[config.mk]
export PLATFORM = asap7
export DESIGN_NAME = rtc_time_poll_flat
export DESIGN_NICKNAME = d
export VERILOG_FILES = /design/src/rtl/rtc_time_poll_if.sv /design/src/rtl/rtc_time_poll.sv /design/src/flat_wrapper.sv
export SDC_FILE = /design/constraint.sdc
export NUM_CORES = 1
export LEC_CHECK = 0
export ABC_AREA = 1
export BUFFER_PORTS_ARGS = -buffer_cell BUFx4_ASAP7_75t_R
export CORE_MARGIN = 1.2
export CORE_UTILIZATION = 54
export CORNER = TC
export DETAILED_ROUTE_END_ITERATION = 7
export PLACE_DENSITY_LB_ADDON = 0.2
export REMOVE_ABC_BUFFERS = 1
export SYNTH_ARGS = -nofsm -noshare
export SYNTH_HDL_FRONTEND = slang
export SYNTH_SLANG_ARGS = --single-unit
[constraint.sdc]
# times in ps, capacitances in fF
create_clock -name clk -period 290 [get_ports clk]
set_input_delay 29 -clock clk [delete_from_list [all_inputs] [get_ports clk]]
set_output_delay 29 -clock clk [all_outputs]
set_load 1 [all_outputs]
[src/rtl/rtc_time_poll_if.sv]
// Register-level I2C read port between the RTC poller (master) and the I2C engine (slave).
// One request at a time: rd_req pulses, reg_addr holds until done; data/ack_err qualified by done.
interface rtc_time_poll_if;
   logic       i2c_rd_req;
   logic [6:0] i2c_dev_addr;
   logic [7:0] i2c_reg_addr;
   logic [7:0] i2c_rd_data;
   logic       i2c_done;
   logic       i2c_ack_err;

   modport master (
      output i2c_rd_req,
      output i2c_dev_addr,
      output i2c_reg_addr,
      input  i2c_rd_data,
      input  i2c_done,
      input  i2c_ack_err
   );

   modport slave (
      input  i2c_rd_req,
      input  i2c_dev_addr,
      input  i2c_reg_addr,
      output i2c_rd_data,
      output i2c_done,
      output i2c_ack_err
   );
endinterface

[src/rtl/rtc_time_poll.sv]
// Polls RTC regs 0x00-0x06 every POLL_CYC clocks, publishes BCD time/date 2 cycles after the last read
// when seconds changed; one outstanding I2C read at a time, ticks arriving mid-sequence are dropped.
module rtc_time_poll #(
   parameter int unsigned POLL_CYC    = 5_000_000,
   parameter int unsigned TIMEOUT_CYC = 50_000,
   parameter logic [6:0]  DEV_ADDR    = 7'h68
) (
   input  logic                  clk,
   input  logic                  rstn,
   rtc_time_poll_if.master       i2c,
   output logic [23:0]           time_data,
   output logic [31:0]           date_data,
   output logic                  date_time_en,
   output logic                  rtc_err
);

   localparam int unsigned PCW = (POLL_CYC > 1) ? $clog2(POLL_CYC) : 1;
   localparam int unsigned TCW = (TIMEOUT_CYC > 1) ? $clog2(TIMEOUT_CYC) : 1;

   typedef enum logic [2:0] {
      S_IDLE,
      S_REQ,
      S_WAIT,
      S_CHECK,
      S_ERR
   } state_t;

   state_t         state_q, state_d;
   logic [PCW-1:0] pcnt_q, pcnt_d;
   logic [TCW-1:0] tcnt_q, tcnt_d;
   logic [2:0]     idx_q, idx_d;
   logic           first_q, first_d;
   logic           rd_req_q, rd_req_d;
   logic [7:0]     shadow_q [0:6];
   logic [7:0]     shadow_d [0:6];
   logic [23:0]    time_q, time_d;
   logic [31:0]    date_q, date_d;
   logic           en_q, en_d;
   logic           err_q, err_d;
   logic           tick;

   // Strip control/flag bits so only BCD digits reach the outputs (24 h mode, century dropped).
   function automatic logic [7:0] reg_mask(input logic [2:0] r);
      logic [7:0] m;
      case (r)
         3'd0:    m = 8'h7F;
         3'd1:    m = 8'h7F;
         3'd2:    m = 8'h3F;
         3'd3:    m = 8'h07;
         3'd4:    m = 8'h3F;
         3'd5:    m = 8'h1F;
         default: m = 8'hFF;
      endcase
      return m;
   endfunction

   assign tick = (pcnt_q == PCW'(POLL_CYC - 1));

   always_comb begin
      state_d  = state_q;
      tcnt_d   = tcnt_q;
      idx_d    = idx_q;
      first_d  = first_q;
      shadow_d = shadow_q;
      time_d   = time_q;
      date_d   = date_q;
      rd_req_d = 1'b0;
      en_d     = 1'b0;
      err_d    = 1'b0;
      pcnt_d   = tick ? '0 : pcnt_q + PCW'(1);

      case (state_q)
         S_IDLE: begin
            if (tick) begin
               idx_d    = 3'd0;
               rd_req_d = 1'b1;
               state_d  = S_REQ;
            end
         end
         S_REQ: begin
            tcnt_d  = '0;
            state_d = S_WAIT;
         end
         S_WAIT: begin
            // A done in the same cycle as the timeout limit still counts as an answer.
            if (i2c.i2c_done) begin
               if (i2c.i2c_ack_err) begin
                  err_d   = 1'b1;
                  state_d = S_ERR;
               end else begin
                  shadow_d[idx_q] = i2c.i2c_rd_data & reg_mask(idx_q);
                  if (idx_q != 3'd6) begin
                     idx_d    = idx_q + 3'd1;
                     rd_req_d = 1'b1;
                     state_d  = S_REQ;
                  end else begin
                     state_d = S_CHECK;
                  end
               end
            end else if (tcnt_q == TCW'(TIMEOUT_CYC - 1)) begin
               err_d   = 1'b1;
               state_d = S_ERR;
            end else begin
               tcnt_d = tcnt_q + TCW'(1);
            end
         end
         S_CHECK: begin
            if (first_q || (shadow_q[0] != time_q[7:0])) begin
               time_d  = {shadow_q[2], shadow_q[1], shadow_q[0]};
               date_d  = {shadow_q[6], shadow_q[5], shadow_q[4], shadow_q[3]};
               en_d    = 1'b1;
               first_d = 1'b0;
            end
            state_d = S_IDLE;
         end
         S_ERR: begin
            state_d = S_IDLE;
         end
         default: begin
            state_d = S_IDLE;
         end
      endcase
   end

   always_ff @(posedge clk or negedge rstn) begin
      if (!rstn) begin
         state_q  <= S_IDLE;
         pcnt_q   <= '0;
         tcnt_q   <= '0;
         idx_q    <= 3'd0;
         first_q  <= 1'b1;
         rd_req_q <= 1'b0;
         shadow_q <= '{default: 8'h00};
         time_q   <= '0;
         date_q   <= '0;
         en_q     <= 1'b0;
         err_q    <= 1'b0;
      end else begin
         state_q  <= state_d;
         pcnt_q   <= pcnt_d;
         tcnt_q   <= tcnt_d;
         idx_q    <= idx_d;
         first_q  <= first_d;
         rd_req_q <= rd_req_d;
         shadow_q <= shadow_d;
         time_q   <= time_d;
         date_q   <= date_d;
         en_q     <= en_d;
         err_q    <= err_d;
      end
   end

   assign i2c.i2c_rd_req   = rd_req_q;
   assign i2c.i2c_dev_addr = DEV_ADDR;
   assign i2c.i2c_reg_addr = {5'd0, idx_q};
   assign time_data        = time_q;
   assign date_data        = date_q;
   assign date_time_en     = en_q;
   assign rtc_err          = err_q;

endmodule

[src/flat_wrapper.sv]
// flat-port wrapper written by rule: the top's interface ports become plain ports
module rtc_time_poll_flat 
#(
   parameter int unsigned POLL_CYC    = 5_000_000,
   parameter int unsigned TIMEOUT_CYC = 50_000,
   parameter logic [6:0]  DEV_ADDR    = 7'h68
)
  (clk, rstn, time_data, date_data, date_time_en, rtc_err, i2c_i2c_rd_req, i2c_i2c_dev_addr, i2c_i2c_reg_addr, i2c_i2c_rd_data, i2c_i2c_done, i2c_i2c_ack_err);
  rtc_time_poll_if i2c_i ();
  input  logic clk;
  input  logic rstn;
  output logic [23:0] time_data;
  output logic [31:0] date_data;
  output logic date_time_en;
  output logic rtc_err;
  output wire logic [$bits(i2c_i.i2c_rd_req)-1:0] i2c_i2c_rd_req;
  output wire logic [$bits(i2c_i.i2c_dev_addr)-1:0] i2c_i2c_dev_addr;
  output wire logic [$bits(i2c_i.i2c_reg_addr)-1:0] i2c_i2c_reg_addr;
  input wire logic [$bits(i2c_i.i2c_rd_data)-1:0] i2c_i2c_rd_data;
  input wire logic [$bits(i2c_i.i2c_done)-1:0] i2c_i2c_done;
  input wire logic [$bits(i2c_i.i2c_ack_err)-1:0] i2c_i2c_ack_err;
  assign i2c_i2c_rd_req = i2c_i.i2c_rd_req;
  assign i2c_i2c_dev_addr = i2c_i.i2c_dev_addr;
  assign i2c_i2c_reg_addr = i2c_i.i2c_reg_addr;
  assign i2c_i.i2c_rd_data = i2c_i2c_rd_data;
  assign i2c_i.i2c_done = i2c_i2c_done;
  assign i2c_i.i2c_ack_err = i2c_i2c_ack_err;
  rtc_time_poll #(.POLL_CYC(POLL_CYC), .TIMEOUT_CYC(TIMEOUT_CYC), .DEV_ADDR(DEV_ADDR)) u_core (.clk(clk), .rstn(rstn), .i2c(i2c_i), .time_data(time_data), .date_data(date_data), .date_time_en(date_time_en), .rtc_err(rtc_err));
endmodule
Word-level counts from Yosys, hierarchy flattened
Index checks and enable logic that the tools add are counted.

Add/sub/neg operators: 3. $mul: 0. Div/mod/pow operators: 0. $lt $le $gt $ge: 2. Equal/unequal tests: 19. Shift-type cells: 0. Muxes and demuxes: 33. Bitwise logic cells: 3. Reductions and logical operators: 13.

Operators with widths (count): bitwise mux 56 bit (1); two-way mux 16 bit (2); two-way mux 8 bit (4); one-hot mux 16 bit (2 select lines) (1); one-hot mux 8 bit (4 select lines) (1); demux 8 bit (select 3 bit) (1); two-way mux 3 bit (8); adder 23 x 1 -> 23 bit (second input constant) (1); == test 23 bit (second input constant) (1); two-way mux 23 bit (1); adder 16 x 1 -> 16 bit (second input constant) (1); == test 16 bit (second input constant) (1); == test 3 x 2 -> 1 bit (second input constant) (4); two-way mux 1 bit (10); one-hot mux 3 bit (3 select lines) (1); bitwise AND 8 bit (1); != test 2 bit (second input constant) (4); != test 8 bit (1); == test 3 x 1 -> 1 bit (second input constant) (2); == test 3 bit (second input constant) (2); logical NOT 3 bit (2); one-hot mux 3 bit (2 select lines) (1); AND reduction 3 bit (2); AND reduction 5 bit (1); other kinds (15) (19).

Bits in registers: 161. Latch bits: 0. Memory bits (writable): 0. Bits in read-only memories: 0. Input bits: 12. Output and inout port bits: 74. Word-level logic and storage cells: 90. Memories: 0.

Depth between registers and ports, before layout
Gate-level depths: netlist of run 1.

Word-level depth: 8. Mapped depth: 9. Gate-level depth less buffers: 8.

Least setup slack after synthesis of run 1
No wires, ideal clock.

Path type: reg-to-reg. From: register u_core.state_q[1]. To: register u_core.tcnt_q[12]. Setup time: 26.7 ps. Data arrival time: 283.2 ps. Data required time: 263.3 ps. Path slack: -19.9 ps. Cell stages (with the launch flop): 9. Path buffers: 2. Period minus slack after synthesis: 309.9 ps. Cell sequence: DFFASRHQNx1 > INVx1 > AND3x1 > BUFx4f > NAND2x2 > AOI21x1 > NOR2x2 > BUFx3 > OAI21x1.

Cells in the longest elaborated chain, start to end: 3. Elaborated cells on any way between the ends: 7. Classes of those cells: eq/ne (4); mux (1); reduce/logical (2).

RTL lines: start: declaration (line rtc_time_poll.sv:28) `state_t state_q, state_d;`; start signal: assignment (line rtc_time_poll.sv:139) `state_q <= state_d;`; == test 3 x 2 -> 1 bit or == test 3 x 1 -> 1 bit (tied branches) (line rtc_time_poll.sv:72) `case (state_q)`; != test 2 bit (no source line) or nonzero test 2 bit (tied branches); AND reduction 3 bit (no source line); end signal: assignment (line rtc_time_poll.sv:141) `tcnt_q <= tcnt_d;`; end: declaration (line rtc_time_poll.sv:30) `logic [TCW-1:0] tcnt_q, tcnt_d;`.

Several ways; a longest one is shown, not always the timed one. A chain may end at the register's enable or synchronous reset.

Final worst setup path of run 1
From: register u_core.shadow_q[51] in the netlist's numbering. To: register u_core.date_q[24], in the netlist u_core.date_data[24].

Cells in the longest elaborated chain, start to end: 3.

RTL lines: start: declaration (line rtc_time_poll.sv:34) `logic [7:0] shadow_q [0:6];`; start signal: assignment (line rtc_time_poll.sv:145) `shadow_q <= shadow_d;`; != test 8 bit (line rtc_time_poll.sv:108) `if (first_q || (shadow_q[0] != time_q[7:0])) begin`; logical OR 1 bit (line rtc_time_poll.sv:108); AND reduction 2 bit (no source line); end signal: assignment (line rtc_time_poll.sv:147) `date_q <= date_d;`; end: declaration (line rtc_time_poll.sv:37) `logic [31:0] date_q, date_d;`.

No other way between the ends.

==> results by group, run 1 <==
Placed design
  • Placer Congestion: roughly 0.53
  • Dpl hpwl: 1570 microns
  • PortBufs: 73
  • Placed Instance Area: 143 sq um
  • Place WS: 10.4 ps

Routing
  • Via-to-Cell Ratio: 6.02
  • Vias: 7829
  • DR WL/cell: 1.60 microns
  • DRC violations left: 0
  • Total Wirelength: 2080 microns
  • Detail Route Antenna Nets: 0
  • First-pass detailed-route iteration total: 4
  • Wl on M2: 804 microns
  • M4 WL: 174 microns
  • Initial drt markers: 155
  • M3 routed WL: 1050 microns

CTS
  • Reg clk slew, reported paths: 17 ps
  • Worst-skew pair later-pin latency: 85 ps
  • H-Tree Depth: 4
  • Root Buffer: BUFx4
  • Postcts setup bufs: 0
  • Sink Count: 161
  • CTS tree: built
  • CTS max path bufs: 2
  • TritonCTS Buffers: 17

Critical path
  • Maximum net fanout on the critical path: 28
  • Worst setup SP type: register
  • Crit. Startpoint: u_core.shadow_q[51]$_DFFE_PN0P_
  • Crit end category: register
  • Reg2reg start: u_core.shadow_q[51]$_DFFE_PN0P_
  • CP Data Required Time: approximately 350 ps
  • CP arrival: between 300 and 400 ps
  • CP Class: reg -> reg
  • Worst reg2reg path depth: 6

GRT
  • Vias in the first global route: 7282
  • First-pass GRT wire length: about 3500 microns
  • Largest net degree at the start of global routing: 70
  • GRT Overall Usage: 8.59%
  • Grt ovf: 0

Floorplanning
  • Starting density of the core: a little under three fifths
  • Core area: 223 sq um
  • Die width: 17.5 microns
  • Die area: roughly 310 sq um
  • I/O pin count: 86
  • Die height: 17.5 microns
  • Num rows: 55

Synth
  • Post-synthesis async set-or-reset flop share: 100%
  • #FFs+latches synth: 161
  • Register area share after synthesis: 49.7%
  • Synth Instances: 894
  • Ys Warns: 1
  • Avg Inst Size Synth: 0.137 sq um
  • Primary FF master, synth: DFFASRHQNx1
  • Mapped Area: 123 sq um
  • Netlist cell types: 30

STA
  • Part of the cycle the worst path needs: a little over nine tenths
  • Slew @ Worst Pin: 154 ps
  • Min Tclk post-route: 284 ps
  • Slew margin rel.: 51.8%
  • Hold Fails Final Rpt: 0
  • RSZ-0062 raised after global routing: no
  • Setup violators final: 0
  • Setup ws final: 6.35 ps
  • F_max: roughly 3.5 GHz
  • Post-route setup TNS: 0 ps
  • Slew Viols, Final: 0
  • Clk_skew: approximately 6.1 ps

Final layout
  • Final core occ: 67.5%
  • Share of cells above drive strength 1: 20.4%
  • Reg area: 61.0 sq um
  • ANT cells: 0
  • Footprint of the multi-input gates: roughly 51 sq um
  • Fillers: between 1000 and 1500
  • Fin area: 150 sq um
  • Layout area overhead: 22.5%
  • # nets final: 1189

Min path
  • HP Class: in -> reg
  • Hold path depth: 3
  • Hold Startpoint: i2c_i2c_rd_data[3]

Power and ir drop
  • Leakage: 113 nW
  • Peak VDD IR: 7370 uV
  • Tot Pwr: approximately 2.4 mW
  • PwrDens: 15800 nW/um^2

Run status
  • Status: finished clean

Job
  • Max Cap Viol: 0
synthesized netlist by cell type, types with 4 or more instances:
master,n,share of area [%]
AO21x1,36,2.6
INVx1,181,6.4
BUFx2,39,2.3
AND4x1,4,0.33
AND2x2,31,2.2
XNOR2x2,10,1.3
OR4x1,4,0.33
DFFASRHQNx1,161,50
NAND3x1,10,1.3
NOR2x1,79,5.6
OAI21x1,85,8.1
XOR2x2,13,1.7
OA21x2,12,1.0
AOI21x1,15,1.4
NAND2x1,142,10
OR3x1,32,2.3
AND3x1,22,1.6
cell type report:
type / instances / area share, %
multi-input cells: 506 / 33.6
clock inverters: 14 / 1.89
inverters: 182 / 5.30
well taps: 110 / 2.13
tie cells: 173 / 5.03
repair buffers: 136 / 9.10
flip-flops and latches: 161 / 40.6
clock buffers: 18 / 2.35
sequential cells by signal, summed over array words and instances (netlist names):
signal                 flops
u_core.time_data          24
u_core.rtc_err             1
u_core.date_data          32
u_core.idx_q               3
u_core.pcnt_q             23
u_core.first_q             1
u_core.i2c.i2c_rd_req      1
u_core.date_time_en        1
u_core.tcnt_q             16
u_core.shadow_q           56
u_core.state_q             3
layout by cell type, fill, tap and decap left out, drive strengths merged:
cell type / count
OR2: 2
XOR2: 13
AND3: 22
TIELO: 9
OR3: 32
OR4: 4
INV: 189
NOR2: 81
TIEHI: 164
CKINVDC: 7
NAND3: 10
NAND2: 144
DFFASRHQN: 161
OAI21: 85
XNOR2: 10
NOR3: 1
AND2: 32
OAI22: 1
OA21: 12
BUF: 154
AOI21: 15
AOI211: 2
AND4: 4
AO21: 36
critical path, cell delays in order (launching register included):
cell and delay [ps]:
DFFASRHQNx1 71, XNOR2x2 36, AND3x1 28, AOI21x1 30, BUFx10 42, BUFx3 31, OAI21x1 11
metal layers:
metal	track usage [%]	vias to the layer above	part of all wire [%]
M2	20.4	4314	39
M4	2.26	55	8.4
M7	0	-	0
M3	17.6	367	51
M1	-	3093	-
M6	0	0	0
M5	1.78	0	2.3
through the flow:
| stage | std cells | hold slack, ps |
|---|---|---|
| floorplan | 1022 | 2.33 |
| global placement | 1254 | 36.5 |
| detailed placement | 1254 | 36.6 |
| CTS | 1298 | 1.57 |
| global route | 1300 | 0.926 |
| finish | 1300 | 2.91 |
worst paths after layout:
check	slack, ps	end
worst min-delay path	3	u_core.shadow_q[19]$_DFFE_PN0P_
max in group asynchronous	203	u_core.first_q$_DFFE_PN1P_
min in group asynchronous	15	u_core.tcnt_q[5]$_DFFE_PN0P_
worst min register to register	56	u_core.date_data[23]$_DFFE_PN0P_
worst max register to register	6	u_core.date_data[24]$_DFFE_PN0P_
worst max-delay path	6	u_core.date_data[24]$_DFFE_PN0P_
kinds of logic (layout without fill, tap and decap cells):
| family | after synthesis | in the layout | synth area share, % |
|---|---|---|---|
| AOI/OAI and AO/OA | 151 | 151 | 13.5 |
| xor gates and xnor gates | 23 | 23 | 3.00 |
| and+or+nand+nor | 332 | 332 | 24.6 |
| DFF | 161 | 161 | 49.7 |
| buffers and inverters | 225 | 350 | 9.16 |
| other | 2 | 173 | 0.0712 |
power by group:
group	leakage, nW	internal [mW]	switching, mW
sequential	25.4	0.775	0.129
combinational	80.9	0.442	0.463
clock	7.02	0.281	0.285
repair_timing:
action,4_1_cts,5_1_grt
hold buffers,12,2
endpoints found under the hold margin,101,3
gates resized for setup,0,1
endpoints found under the setup margin,0,4
Power figures use the tool's default switching activity.
==> run 2, diff against run 1 <==
--- a/config.mk
+++ b/config.mk
@@ -8,9 +8,10 @@
 export ABC_AREA = 1
 export BUFFER_PORTS_ARGS = -buffer_cell BUFx4_ASAP7_75t_R
 export CORE_MARGIN = 1.2
-export CORE_UTILIZATION = 54
+export CORE_UTILIZATION = 30
 export CORNER = TC
 export DETAILED_ROUTE_END_ITERATION = 7
+export MAX_ROUTING_LAYER = M5
 export PLACE_DENSITY_LB_ADDON = 0.2
 export REMOVE_ABC_BUFFERS = 1
 export SYNTH_ARGS = -nofsm -noshare
==> results by group, run 2 (same netlist as run 1, synthesis figures left out) <==
Min path
  • HP Class: in -> reg
  • Hold Startpoint: i2c_i2c_rd_data[5]
  • Hold path depth: 4
  • Hold-critical path endpoint: u_core.shadow_q[21]$_DFFE_PN0P_

STA
  • Clk_skew: 6.30 ps
  • Part of the cycle the worst path needs: 97.4%
  • Setup violators final: 0
  • Hold Fails Final Rpt: 0
  • F_max: 3.54 GHz
  • Slew Viols, Final: 0
  • RSZ-0062 raised after global routing: yes
  • Min Tclk post-route: 282 ps
  • Slew margin rel.: 36.0%
  • Slew @ Worst Pin: 205 ps

Floorplanning
  • Die area: slightly above 500 sq um
  • Die height: 22.6 microns
  • I/O pin count: 86
  • Num rows: between 70 and 80
  • Core area: 402 sq um
  • Starting density of the core: a little under a third
  • Die width: 22.6 microns

Routing
  • M3 routed WL: around 1100 microns
  • M4 WL: 102 microns
  • Initial drt markers: 130
  • Vias: 7771
  • DR WL/cell: 1.74 microns
  • Via-to-Cell Ratio: 5.76
  • Total Wirelength: 2350 microns
  • DRC violations left: 0
  • Detail Route Antenna Nets: 0
  • Wl on M2: 1080 microns
  • First-pass detailed-route iteration total: 3

Final layout
  • ANT cells: 0
  • Commonest non-fill, non-tap cell in the layout: INVx1
  • Commonest cells after routing, fill and taps aside: INVx1, TIEHIx1, DFFASRHQNx1
  • # nets final: ~1200
  • Largest Register: u_core.shadow_q
  • Share of cells above drive strength 1: 21.1%
  • Layout area overhead: 23.0%
  • Fin area: between 150 and 200 sq um
  • Max FFs per register: between 50 and 60
  • Fillers: 2095

GRT
  • Largest net degree at the start of global routing: 57
  • First-pass GRT wire length: between 3000 and 4000 microns
  • GRT Overall Usage: 7.53%
  • Vias in the first global route: 7264
  • Grt ovf: 0

CTS
  • CTS max path bufs: 2
  • Root Buffer: BUFx4
  • Worst-skew pair later-pin latency: just under 90 ps
  • Reg clk slew, reported paths: 18 ps
  • TritonCTS Buffers: 17
  • Sink Count: between 150 and 200
  • CTS tree: built
  • H-Tree Depth: 4

Power and ir drop
  • Leakage: 115 nW
  • Peak VDD IR: approximately 4800 uV
  • Tot Pwr: 2.39 mW
  • PwrDens: about 16000 nW/um^2

Placed design
  • Placed Instance Area: 145 sq um
  • Dpl hpwl: 1750 microns
  • PortBufs: 73
  • Placer Congestion: 0.600

Critical path
  • CP arrival: 347 ps
  • Worst setup SP type: register
  • Worst reg2reg path depth: 7
  • Reg2reg start: u_core.shadow_q[49]$_DFFE_PN0P_
  • CP Data Required Time: roughly 350 ps
  • R2r setup slk: 8 ps
  • CP Class: reg -> reg
  • Maximum net fanout on the critical path: 31
  • Crit end category: register
  • R2r endpoint: u_core.date_data[12]$_DFFE_PN0P_

Run status
  • Status: finished clean

Job
  • Max Cap Viol: 0
-- run 2: layout make-up --
| type | count | area (sq um) | share of cell area (%) |
|---|---|---|---|
| well taps | 148 | 4.32 | 2.86 |
| repair buffers | 148 | 14.6 | 9.67 |
| multi-input cells | 506 | 50.5 | 33.4 |
| tie cells | 173 | 7.57 | 5.01 |
| clock inverters | 10 | 0.919 | 0.608 |
| clock buffers | 22 | 4.17 | 2.76 |
| flip-flops and latches | 161 | 61.0 | 40.4 |
| inverters | 182 | 7.98 | 5.28 |
-- run 2: metal layers --
metal	share of wire, %	vias to the layer above	GRT usage, %
M2	46	4375	14.5
M3	47	223	11.0
M1	-	3118	-
M7	0	-	-
M5	2.2	0	1.47
M6	0	0	-
M4	4.3	55	1.38
-- run 2: where the power goes --
| group | internal (mW) | switching (mW) | leakage (nW) | total (mW) |
|---|---|---|---|---|
| registers | 0.775 | 0.123 | 25.4 | 0.898 |
| clock network | 0.311 | 0.268 | 7.22 | 0.579 |
| logic | 0.441 | 0.471 | 82.4 | 0.912 |
| total | 1.53 | 0.863 | 115 | 2.39 |
-- run 2: timing repair --
item	in CTS	in global routing
gates resized for setup	0	2
endpoints found under the hold margin	48	0
setup endpoints to repair	0	21
setup buffers	0	3
hold buffers	15	0
-- run 2: critical path, stage by stage (launching register included) --
cell         delay, ps
DFFASRHQNx1         67
XNOR2x2             41
NAND3x1             17
NOR2x1              18
AOI21x1             28
BUFx8               47
NAND2x1             19
OAI21x1             10
-- run 2: how the worst max path moves through the flow --
stage / from / end / slack [ps] / cells after the start
after floorplan: u_core.time_data[1]$_DFFE_PN0P_ / u_core.first_q$_DFFE_PN1P_ / -408 / 6
after global placement: u_core.shadow_q[49]$_DFFE_PN0P_ / u_core.time_data[4]$_DFFE_PN0P_ / 12 / 7
after detailed placement: u_core.shadow_q[49]$_DFFE_PN0P_ / u_core.time_data[4]$_DFFE_PN0P_ / 10 / 7
after CTS: u_core.shadow_q[49]$_DFFE_PN0P_ / u_core.time_data[4]$_DFFE_PN0P_ / 8 / 7
after global routing: u_core.shadow_q[49]$_DFFE_PN0P_ / u_core.date_data[12]$_DFFE_PN0P_ / -2 / 7
final: u_core.shadow_q[49]$_DFFE_PN0P_ / u_core.date_data[12]$_DFFE_PN0P_ / 8 / 7
-- run 2: through the flow --
stage          hold slack [ps]  worst slack (ps)  setup TNS [ps]  instances  utilization [%]
6_report                  4.86              7.58               0       1350             37.5
5_1_grt                  0.263             -2.17           -4.95       1350             37.5
4_1_cts                   2.08              8.04               0       1347             37.5
3_5_place_dp              48.7              9.85               0       1300             35.9
3_3_place_gp              48.0              12.4               0       1300             35.9
2_1_floorplan             2.33              -408          -25217       1022                -
==> run 3, diff against run 2 <==
--- a/config.mk
+++ b/config.mk
@@ -8,7 +8,7 @@
 export ABC_AREA = 1
 export BUFFER_PORTS_ARGS = -buffer_cell BUFx4_ASAP7_75t_R
 export CORE_MARGIN = 1.2
-export CORE_UTILIZATION = 30
+export CORE_UTILIZATION = 45
 export CORNER = TC
 export DETAILED_ROUTE_END_ITERATION = 7
 export MAX_ROUTING_LAYER = M5
==> constraint.sdc (replaced) <==
# times in ps, capacitances in fF
create_clock -name clk -period 300 [get_ports clk]
set_input_delay 30 -clock clk [delete_from_list [all_inputs] [get_ports clk]]
set_output_delay 30 -clock clk [all_outputs]
set_load 1 [all_outputs]
==> results by group, run 3 (same netlist as run 1, synthesis figures left out) <==
Run status
  • Status: finished clean

Critical path
  • CP Class: reg -> reg
  • Crit end category: register
  • Worst path buffer plus inverter count: 1
  • Reg2reg start: u_core.shadow_q[49]$_DFFE_PN0P_
  • Slowest stage delay, CP: 66 ps
  • CP max-delay cell: DFFASRHQNx1
  • Worst setup SP type: register
  • Worst reg2reg path depth: 7
  • R2r setup slk: about 10 ps
  • CP Cell Sequence: XNOR2x2 -> NAND3x1 -> NOR2x1 -> AOI21x1 -> BUFx10 -> NAND2x1 -> OAI21x1
  • CP Data Required Time: between 300 and 400 ps
  • CP top delay family: flip-flops
  • Maximum net fanout on the critical path: 31
  • R2r endpoint: u_core.date_data[4]$_DFFE_PN0P_
  • CP arrival: 354 ps

STA
  • Part of the cycle the worst path needs: 96.7%
  • Clk_skew: 7.36 ps
  • Slew Viols, Final: 0
  • RSZ-0062 raised after global routing: no
  • Min Tclk post-route: 290 ps
  • F_max: 3.45 GHz
  • Hold Fails Final Rpt: 0
  • Post-route setup TNS: 0 ps
  • Slew @ Worst Pin: ~250 ps
  • Slew margin rel.: 21.9%
  • Setup violators final: 0

Power and ir drop
  • Share of power burned in registers: 37.9%
  • PwrDens: 15300 nW/um^2
  • Peak VDD IR: 7320 uV
  • P_int: roughly 1.4 mW
  • Leakage: between 100 and 150 nW
  • Net Sw Power: 864 uW
  • Clk network pwr share: roughly 25%
  • Sw Share: 37.3%
  • Logic pwr share: 37.4%

Routing
  • Total Wirelength: about 2200 microns
  • Via-to-Cell Ratio: 5.94
  • DR WL/cell: 1.67 microns
  • Detail Route Antenna Nets: 0
  • DRC violations left: 0
  • Vias: 7786
  • First-pass detailed-route iteration total: 4
  • Initial drt markers: between 100 and 150

Floorplanning
  • Starting density of the core: a little under half
  • Die area: approximately 360 sq um
  • Die width: 18.9 microns
  • I/O pin count: 86
  • Num rows: 60
  • Core area: roughly 270 sq um
  • Die height: 18.9 microns

CTS
  • TritonCTS Buffers: 17
  • Hold Buf Count CTS: 14
  • CTS max path bufs: 2
  • Worst-skew pair later-pin latency: 87 ps
  • Postcts setup bufs: 0
  • H-Tree Depth: 4
  • Root Buffer: BUFx4
  • PostCTS Resize Cnt: 0
  • CTS tree: built
  • Sink Count: between 150 and 200
  • Reg clk slew, reported paths: 18 ps

Final layout
  • # nets final: between 1000 and 1500
  • Max FFs per register: 56
  • Largest Register: u_core.shadow_q
  • Commonest cells after routing, fill and taps aside: INVx1, TIEHIx1, DFFASRHQNx1
  • Fin area: 151 sq um
  • Commonest non-fill, non-tap cell in the layout: INVx1
  • Layout area overhead: 22.6%
  • ANT cells: 0
  • Share of cells above drive strength 1: 20.4%

GRT
  • GRT Max-Usage Layer: M2
  • First-pass GRT wire length: 3600 microns
  • M3 Use GR: roughly 15%
  • Largest net degree at the start of global routing: 48
  • Grt ovf: 0
  • GRT M2 Usage: a little under a fifth
  • GRT Overall Usage: 9.95%
  • Vias in the first global route: just over 7000
  • M4 usage: 1.90%

Placed design
  • Placed Instance Area: 143 sq um
  • Placer Congestion: 0.583
  • Dpl hpwl: 1630 microns
  • PortBufs: 73

Min path
  • Hold-critical path endpoint: u_core.shadow_q[21]$_DFFE_PN0P_
  • Hold path depth: 4
  • HP Class: in -> reg
  • Hold Startpoint: i2c_i2c_rd_data[5]

Job
  • Max Cap Viol: 0
run 3: area by class of cell:
cell class | instances | area, sq um
repair buffers | 137 | 13.6
multi-input cells | 506 | 50.5
fillers | 1442 | 116
inverters | 182 | 7.98
tie cells | 173 | 7.57
flip-flops and latches | 161 | 61.0
clock buffers | 18 | 3.54
well taps | 120 | 3.50
clock inverters | 14 | 2.92
run 3: stage by stage:
stage	total power [mW]	util (%)	setup slack [ps]	hold WS, ps	std cells
2_1_floorplan	1.45	-	-398	3.33	1022
3_3_place_gp	1.75	53.6	16.3	52.3	1264
3_5_place_dp	1.76	53.6	11.5	53.2	1264
4_1_cts	2.33	56.4	13.1	0.516	1310
5_1_grt	2.41	56.5	3.20	2.11	1311
6_report	2.31	56.5	10.0	5.77	1311
run 3: worst max-delay path by stage:
stage,start,endpoint,slack [ps],depth (start not counted)
CTS,u_core.shadow_q[49]$_DFFE_PN0P_,u_core.time_data[0]$_DFFE_PN0P_,13,7
floorplan,u_core.time_data[1]$_DFFE_PN0P_,u_core.first_q$_DFFE_PN1P_,-398,6
finish,u_core.shadow_q[49]$_DFFE_PN0P_,u_core.date_data[4]$_DFFE_PN0P_,10,7
detailed placement,u_core.shadow_q[49]$_DFFE_PN0P_,u_core.time_data[0]$_DFFE_PN0P_,12,7
global placement,u_core.shadow_q[49]$_DFFE_PN0P_,u_core.date_data[4]$_DFFE_PN0P_,16,7
global route,u_core.shadow_q[49]$_DFFE_PN0P_,u_core.date_data[3]$_DFFE_PN0P_,3,7
run 3: worst register-to-register path, stage delays in order, from the launching register on:
cell and delay, ps:
DFFASRHQNx1 66, XNOR2x2 41, NAND3x1 17, NOR2x1 17, AOI21x1 40, BUFx10 49
NAND2x1 28, OAI21x1 10
run 3: layer usage:
layer	vias to the layer above	wire length, microns
M1	3096	-
M2	4334	912
M3	298	1100
M4	58	127
M5	0	49
M6	0	0
M7	-	0
run 3: power by group through the flow:
stage,combinational [mW],clock [mW],sequential (mW)
after floorplan,0.578,0,0.877
after global placement,0.862,0,0.890
after CTS,0.874,0.580,0.880
after detailed placement,0.868,0,0.894
final,0.866,0.570,0.877
after global routing,0.920,0.599,0.888
